## src/rtl/branch_predictor_if.sv

```systemverilog
// Fetch/Execute signal bundle between the pipeline (master) and the branch predictor (slave).
// Purely combinational wiring; the predictor never stalls the pipeline.
interface branch_predictor_if;
  logic [31:0] PCF;
  logic        PredTakenF;
  logic [31:0] PCNextPredF;
  logic [31:0] PCE;
  logic        BranchE;
  logic        NeedBranchE;
  logic [31:0] PCTargetE;
  logic        PredTakenE;
  logic [31:0] PCNextPredE;
  logic        MispredictE;
  logic [31:0] RedirectPCE;
  logic [15:0] BranchCount;
  logic [15:0] MispredCount;

  modport slave (
    input  PCF, PCE, BranchE, NeedBranchE, PCTargetE, PredTakenE, PCNextPredE,
    output PredTakenF, PCNextPredF, MispredictE, RedirectPCE, BranchCount, MispredCount
  );

  modport master (
    output PCF, PCE, BranchE, NeedBranchE, PCTargetE, PredTakenE, PCNextPredE,
    input  PredTakenF, PCNextPredF, MispredictE, RedirectPCE, BranchCount, MispredCount
  );
endinterface

```

## src/rtl/branch_predictor.sv

```systemverilog
// Direct-mapped BTB with 2-bit counters: 0-cycle lookup in Fetch, 0-cycle resolve and
// next-edge training in Execute, saturating branch/mispredict stats; no backpressure.
module branch_predictor #(
  parameter int ENTRIES = 16
) (
  input  logic               clk,
  input  logic               rst_n,
  branch_predictor_if.slave  bp
);
  localparam int IDX = $clog2(ENTRIES);
  localparam int TW  = 30 - IDX;

  logic            r_valid  [ENTRIES];
  logic [TW-1:0]   r_tag    [ENTRIES];
  logic [31:0]     r_target [ENTRIES];
  logic [1:0]      r_ctr    [ENTRIES];
  logic [15:0]     r_branch_cnt;
  logic [15:0]     r_mispred_cnt;

  logic [IDX-1:0]  w_f_idx;
  logic [IDX-1:0]  w_e_idx;
  logic            w_f_hit;
  logic            w_e_hit;
  logic            w_pred_taken;
  logic            w_mispredict;

  assign w_f_idx      = bp.PCF[IDX+1:2];
  assign w_e_idx      = bp.PCE[IDX+1:2];
  assign w_f_hit      = r_valid[w_f_idx] && (r_tag[w_f_idx] == bp.PCF[31:IDX+2]);
  assign w_e_hit      = r_valid[w_e_idx] && (r_tag[w_e_idx] == bp.PCE[31:IDX+2]);
  assign w_pred_taken = w_f_hit && r_ctr[w_f_idx][1];

  assign bp.PredTakenF  = w_pred_taken;
  assign bp.PCNextPredF = w_pred_taken ? r_target[w_f_idx] : bp.PCF + 32'd4;

  // A taken branch also mispredicts when the carried-down target was stale.
  assign w_mispredict = bp.BranchE &&
                        ((bp.PredTakenE != bp.NeedBranchE) ||
                         (bp.NeedBranchE && (bp.PCNextPredE != bp.PCTargetE)));
  assign bp.MispredictE  = w_mispredict;
  assign bp.RedirectPCE  = bp.NeedBranchE ? bp.PCTargetE : bp.PCE + 32'd4;
  assign bp.BranchCount  = r_branch_cnt;
  assign bp.MispredCount = r_mispred_cnt;

  always_ff @(posedge clk or negedge rst_n) begin
    if (!rst_n) begin
      for (int i = 0; i < ENTRIES; i++) begin
        r_valid[i]  <= 1'b0;
        r_tag[i]    <= '0;
        r_target[i] <= '0;
        r_ctr[i]    <= 2'b01;
      end
    end else if (bp.BranchE) begin
      if (w_e_hit) begin
        if (bp.NeedBranchE) begin
          if (r_ctr[w_e_idx] != 2'd3) r_ctr[w_e_idx] <= r_ctr[w_e_idx] + 2'd1;
          r_target[w_e_idx] <= bp.PCTargetE;
        end else if (r_ctr[w_e_idx] != 2'd0) begin
          r_ctr[w_e_idx] <= r_ctr[w_e_idx] - 2'd1;
        end
      end else if (bp.NeedBranchE) begin
        // Taken miss evicts whatever aliased into this slot.
        r_valid[w_e_idx]  <= 1'b1;
        r_tag[w_e_idx]    <= bp.PCE[31:IDX+2];
        r_target[w_e_idx] <= bp.PCTargetE;
        r_ctr[w_e_idx]    <= 2'b10;
      end
    end
  end

  always_ff @(posedge clk or negedge rst_n) begin
    if (!rst_n) begin
      r_branch_cnt  <= '0;
      r_mispred_cnt <= '0;
    end else begin
      if (bp.BranchE && (r_branch_cnt != 16'hFFFF))   r_branch_cnt  <= r_branch_cnt + 16'd1;
      if (w_mispredict && (r_mispred_cnt != 16'hFFFF)) r_mispred_cnt <= r_mispred_cnt + 16'd1;
    end
  end
endmodule

```

## src/flat_wrapper.sv

```systemverilog
// flat-port wrapper written by rule: the top's interface ports become plain ports
module branch_predictor_flat 
#(
  parameter int ENTRIES = 16
)
  (clk, rst_n, bp_PCF, bp_PCE, bp_BranchE, bp_NeedBranchE, bp_PCTargetE, bp_PredTakenE, bp_PCNextPredE, bp_PredTakenF, bp_PCNextPredF, bp_MispredictE, bp_RedirectPCE, bp_BranchCount, bp_MispredCount);
  branch_predictor_if bp_i ();
  input  logic clk;
  input  logic rst_n;
  input wire logic [$bits(bp_i.PCF)-1:0] bp_PCF;
  input wire logic [$bits(bp_i.PCE)-1:0] bp_PCE;
  input wire logic [$bits(bp_i.BranchE)-1:0] bp_BranchE;
  input wire logic [$bits(bp_i.NeedBranchE)-1:0] bp_NeedBranchE;
  input wire logic [$bits(bp_i.PCTargetE)-1:0] bp_PCTargetE;
  input wire logic [$bits(bp_i.PredTakenE)-1:0] bp_PredTakenE;
  input wire logic [$bits(bp_i.PCNextPredE)-1:0] bp_PCNextPredE;
  output wire logic [$bits(bp_i.PredTakenF)-1:0] bp_PredTakenF;
  output wire logic [$bits(bp_i.PCNextPredF)-1:0] bp_PCNextPredF;
  output wire logic [$bits(bp_i.MispredictE)-1:0] bp_MispredictE;
  output wire logic [$bits(bp_i.RedirectPCE)-1:0] bp_RedirectPCE;
  output wire logic [$bits(bp_i.BranchCount)-1:0] bp_BranchCount;
  output wire logic [$bits(bp_i.MispredCount)-1:0] bp_MispredCount;
  assign bp_i.PCF = bp_PCF;
  assign bp_i.PCE = bp_PCE;
  assign bp_i.BranchE = bp_BranchE;
  assign bp_i.NeedBranchE = bp_NeedBranchE;
  assign bp_i.PCTargetE = bp_PCTargetE;
  assign bp_i.PredTakenE = bp_PredTakenE;
  assign bp_i.PCNextPredE = bp_PCNextPredE;
  assign bp_PredTakenF = bp_i.PredTakenF;
  assign bp_PCNextPredF = bp_i.PCNextPredF;
  assign bp_MispredictE = bp_i.MispredictE;
  assign bp_RedirectPCE = bp_i.RedirectPCE;
  assign bp_BranchCount = bp_i.BranchCount;
  assign bp_MispredCount = bp_i.MispredCount;
  branch_predictor #(.ENTRIES(ENTRIES)) u_core (.clk(clk), .rst_n(rst_n), .bp(bp_i));
endmodule
```

## config.mk

```make
export PLATFORM = ihp-sg13g2
export DESIGN_NAME = branch_predictor_flat
export DESIGN_NICKNAME = d
export VERILOG_FILES = /design/src/rtl/branch_predictor_if.sv /design/src/rtl/branch_predictor.sv /design/src/flat_wrapper.sv
export SDC_FILE = /design/constraint.sdc
export NUM_CORES = 2
export LEC_CHECK = 0
export BUFFER_PORTS_ARGS = -buffer_cell sg13g2_buf_4
export CAP_MARGIN = 40
export CORE_MARGIN = 22
export CORE_UTILIZATION = 51
export CTS_CLUSTER_SIZE = 6
export DETAILED_ROUTE_END_ITERATION = 6
export PLACE_DENSITY = 0.71
export SKIP_CTS_REPAIR_TIMING = 1
export SLEW_MARGIN = 20
export SYNTH_ARGS = -nofsm -noshare
export SYNTH_HDL_FRONTEND = slang
export SYNTH_SLANG_ARGS = --single-unit
```

## constraint.sdc

```tcl
create_clock -name clk -period 10.04 [get_ports clk]
set_clock_uncertainty 0.1 [all_clocks]
set_input_delay 2.008 -clock clk [delete_from_list [all_inputs] [get_ports clk]]
set_output_delay 2.008 -clock clk [all_outputs]
set_load 0.005 [all_outputs]
```

Yosys cells after proc, flatten, opt, wreduce, memory -nomap -nowiden. Cells that the tools add are included.

Multiply operators: 0. Equal/unequal tests: 8. Divide/modulo/power cells: 0. $add $sub $neg: 6. Reduce and logical (&&, ||, !) cells: 15. Shifts and indexed selects: 0. $lt $le $gt $ge: 3. Bitwise logic cells: 7. Mux-type cells: 40.

Operators by type and width (count): 512-bit bitwise mux (1); 416-bit bitwise mux (1); 32-bit 2-to-1 mux (10); 26-bit binary-select mux with 4-bit select (2); 26-bit 2-to-1 mux (5); 32-bit binary-select mux with 4-bit select (1); 32-bit demux with 4-bit select (1); 26-bit demux with 4-bit select (1); 32-bit by 3-bit adder with 32-bit output, second input constant (2); 32-bit bitwise mux (2); 26-bit equality test (2); 16-bit by 1-bit adder with 16-bit output, second input constant (2); 16-bit != test, second input constant (2); 32-bit != test (1); 16-bit OR (2); 16-bit AND (1); 2-bit binary-select mux with 4-bit select (2); 16-bit inverter (1); 5-bit >= comparator, second input constant (2); 2-bit 2-to-1 mux (5); 4-bit inverter with 5-bit output (2); 1-bit binary-select mux with 4-bit select (2); 2-bit demux with 4-bit select (1); 1-bit logical AND (8); other kinds (14) (20).

Word-level logic and storage cells: 145. Output and inout bits: 98. Memories: 0. Bits in registers: 1008. Bits in latches: 0. Bits of input ports: 133. Bits in writable memories: 0. ROM bits: 0.

Longest topological paths before layout.
Depth after elaboration: 9. Mapped depth: 18.

Worst setup path after synthesis. OpenSTA, ideal clock, no wires.

Path kind: input to output. Start point: input port bp_PCE[2]. End point: output port bp_RedirectPCE[31]. Buffers on the path: 7. Slack: 4.032 ns. Arrival time: 3.900 ns. Data required time: 7.932 ns. Cell stages on the path: 17. Cell sequence: buf_16 -> buf_16 -> buf_16 -> and4_1 -> buf_8 -> and4_1 -> buf_8 -> nand4_1 -> buf_4 -> nor3_2 -> nand3_1 -> buf_4 -> nor4_2 -> nand4_1 -> or2_1 -> xor2_1 -> o21ai_1.

Cells in the longest elaborated chain, start to end: 2.

RTL lines: start, declared (RTL line flat_wrapper.sv:11) `input wire logic [$bits(bp_i.PCE)-1:0] bp_PCE;`; 32-bit by 3-bit adder with 32-bit output (RTL line branch_predictor.sv:41) `assign bp.RedirectPCE = bp.NeedBranchE ? bp.PCTargetE : bp.PCE + 32'd4;`; 32-bit 2-to-1 mux (RTL line branch_predictor.sv:41); end, declared (RTL line flat_wrapper.sv:20) `output wire logic [$bits(bp_i.RedirectPCE)-1:0] bp_RedirectPCE;`.

Every way passes these cells.

Final worst setup path.
Start point: input port bp_PCF[2]. End point: output port bp_PCNextPredF[0].

Cells in the longest elaborated chain, start to end: 8.

RTL lines: start, declared (RTL line flat_wrapper.sv:10) `input wire logic [$bits(bp_i.PCF)-1:0] bp_PCF;`; 4-bit inverter with 5-bit output (not written as such) * (RTL line branch_predictor.sv:29, branch_predictor.sv:31, branch_predictor.sv:34); 26-bit binary-select mux with 4-bit select (RTL line branch_predictor.sv:29) `assign w_f_hit = r_valid[w_f_idx] && (r_tag[w_f_idx] == bp.PCF[31:IDX+2]);`; 26-bit 2-to-1 mux (not written as such) (2 in series) (RTL line branch_predictor.sv:29); 26-bit equality test (RTL line branch_predictor.sv:29); 1-bit logical AND (RTL line branch_predictor.sv:29); 1-bit logical AND (RTL line branch_predictor.sv:31) `assign w_pred_taken = w_f_hit && r_ctr[w_f_idx][1];`; 32-bit 2-to-1 mux * (RTL line branch_predictor.sv:34) `assign bp.PCNextPredF = w_pred_taken ? r_target[w_f_idx] : bp.PCF + 32'd4;`; end, declared (RTL line flat_wrapper.sv:18) `output wire logic [$bits(bp_i.PCNextPredF)-1:0] bp_PCNextPredF;`.

Every way passes the cells marked *; elsewhere a longest branch is shown, timed or not. The select of a mux whose other input is x is not followed.

==> impl_metrics.ini <==
[yosys]
synthCells = 3774
synth_fp_nets = 3907
syn_area_sq_um = 96400
netlist.top_cell.by_area = dfrbpq_1
netlist.area_leader.share = 0.5123
ys_warn_count = 1
yosysSeqAreaShare = 0.5123
ys_top_cells_by_area = dfrbpq_1 51%, mux2_1 20%, mux4_1 15%
ys_types = 34
ys_seq_elements = 1008
syn_avg_cell_area_sq_um = 25.54

[worst_setup_path]
r2r_end = u_core.r_tag[58]$_DFFE_PN0P_
r2r_slack_ns = 6.28
cp_top_family = buffers and inverters
worstPathRequired_ns = 7.93
rr_startpoint = u_core.r_tag[12]$_DFFE_PN0P_
crit_path_frequent_cell = buf_1
crit_buf_inv = 11
cpMaxStageDelayCell = buf_1
crit_type = in2out
ff2ff_path_depth = 12
path_cells = buf_4, buf_1, buf_1, buf_2, buf_1, buf_1, buf_1, buf_1, buf_1, buf_1, mux4_1, mux4_1, mux2_1, buf_4
start_kind = primary input
crit_fanout = 8
crit_path_max_incr_delay_ns = 0.38
crit_path_end_kind = output pin
worstPathArrival_ns = 5.67

[timing]
tns_ns = 0
hold_slack_ns = 0.1936
fanout_violations = 1
maxSlewHeadroom = 0.5077
tightest_slew_ns = 1.234
max_freq_mhz = 128.5
setup_viol = 0
period_share = 0.7748
rsz0062_at_grt = no
fin_ws_ns = 2.261
finalMaxSlewViolations = 0
finalCriticalPeriod_ns = 7.779
finalHoldViolCount = 0

[worst_hold_path]
hp-class = reg2reg
min_from = u_core.bp.BranchCount[11]$_DFFE_PN0P_
hold_path_depth = 1
hold_end = u_core.bp.BranchCount[11]$_DFFE_PN0P_

[detailed_routing]
routed_wl_mm = 227.0
viasPerCell = 7.826
vias = 34460
wl_per_cell_um = 51.56
drc = 0
ant_nets = 0
drtIter0Drc = 1948
drt_pass1_iterations = 5

[cells_and_area]
finish.utilization = 0.5885
diodes = 0
area_growth_pct = 14.29
final_nets = 4530
final-instance-count-excl-fill = 4403
drive_gt1_frac = 0.1047

[clock_tree]
cts_tree = done
cts_root_buffer = buf_16
cts.clk_slew.worst_paths_ns = 0.02
insertion_delay_ns = 0.43
htreeDepth = 5
cts_buffer_depth = 4
clock_sinks = 1008
cts_buffers = 217

[pwr]
peakVddDrop_mv = 2.660
power_density_nw_per_um2 = 117.8
p_leak_uw = 5.781

[global_routing]
grt_pass1_wl_mm = 320.3
grt_overflow = 0
grt.total_usage = 0.1250
antenna_found_initial = 1
grt_pass1_vias = 36460
grt_max_degree = 17

[outcome]
outcome = finished with violations
violations = fanout limit

[floorplanning]
dieArea_sq_um = 229200
nWellTaps = 0
start_util = 0.5150
ioPinCount = 231
fp.coreArea_sq_um = 187200
rows = 114
die_w_um = 478.8
die_height_um = 478.8

[placed_design]
dp.cells = 4178
post-place-ws_ns = 2.234
hpwl_mm = 173.3
io_buffers = 230
place_congestion = 0.5362

[flow_run]
maxCapViolations = 0
==> layer usage <==
metal / wire length, um / global-route usage / vias up
Metal5: 433 / 0.0004858 / -
Metal4: 7408 / 0.004478 / 27
Metal3: 108400 / 0.2145 / 861
Metal2: 110700 / 0.2871 / 17170
Metal1: - / - / 16400
==> flip-flops by register name, summed over array words and instances (netlist names) <==
| name | count |
|---|---|
| u_core.bp.BranchCount | 16 |
| u_core.bp.MispredCount | 16 |
| u_core.r_ctr | 32 |
| u_core.r_tag | 416 |
| u_core.r_target | 512 |
| u_core.r_valid | 16 |
==> synth_stat cells <==
| library cell | count |
|---|---|
| nor2b_1 | 17 |
| buf_1 | 317 |
| xnor2_1 | 120 |
| nor3_2 | 1 |
| xor2_1 | 44 |
| inv_1 | 40 |
| nor2_1 | 76 |
| a21oi_1 | 43 |
| nand3b_1 | 5 |
| inv_2 | 2 |
| or4_1 | 2 |
| nand2b_1 | 63 |
| a21o_1 | 8 |
| nor4_1 | 24 |
| and4_1 | 24 |
| nor4_2 | 2 |
| nor3_1 | 28 |
| nand3_1 | 48 |
| buf_2 | 59 |
| or3_1 | 1 |
| a22oi_1 | 20 |
| nand4_1 | 34 |
| buf_8 | 29 |
| buf_4 | 47 |
| a221oi_1 | 21 |
| buf_16 | 3 |
| and3_1 | 13 |
| mux4_1 | 385 |
| or2_1 | 4 |
| and2_1 | 32 |
| o21ai_1 | 81 |
| mux2_1 | 1059 |
| dfrbpq_1 | 1008 |
| nand2_1 | 114 |
==> layout by cell type (no fill, tap or decap), types with 76 or more instances in the layout <==
cell and n:
mux2_1 1059, dfrbpq_1 1008, buf_1 628, mux4_1 385, buf_4 230, buf_16 225
xnor2_1 120, nand2_1 114, o21ai_1 81, nor2_1 76
==> power by group <==
group          switching, uW  internal (uW)
Clock                   1420           3250
Combinational            591            890
Sequential               361           6460
==> metrics by stage <==
stage          power [uW]  area, sq um
2_1_floorplan        7773        96400
3_3_place_gp         8273        99960
3_5_place_dp         8300        99960
4_1_cts             12940       110200
5_1_grt             13260       110200
6_report            12980       110200
==> final cells by class <==
type	count	area, sq um
multi-input cells	2269	42440
inverters	42	232.2
fillers	8595	77020
clock buffers	225	10210
repair buffers	859	7905
flip-flops and latches	1008	49380
==> worst max path at each step <==
stage | from | end | slack [ns] | cells after the start
after detailed placement | bp_PCF[2] | bp_PCNextPredF[0] | 2.23 | 14
after floorplan | bp_PCE[2] | bp_RedirectPCE[31] | 4.03 | 17
after global routing | bp_PCF[2] | bp_PCNextPredF[26] | 2.05 | 18
after global placement | bp_PCF[2] | bp_PCNextPredF[27] | 2.28 | 15
final | bp_PCF[2] | bp_PCNextPredF[0] | 2.26 | 14
after CTS | bp_PCF[2] | bp_PCNextPredF[0] | 2.24 | 14
==> cell families after synthesis <==
kind of cell    count (synthesis)  synth area share
buf+inv                       497           0.04741
flops                        1008            0.5123
compound gates                173           0.01814
simple gates                  488           0.04596
mux                          1444            0.3515
xor+xnor                      164           0.02470
Note: power is estimated with default switching activity, not from simulation.
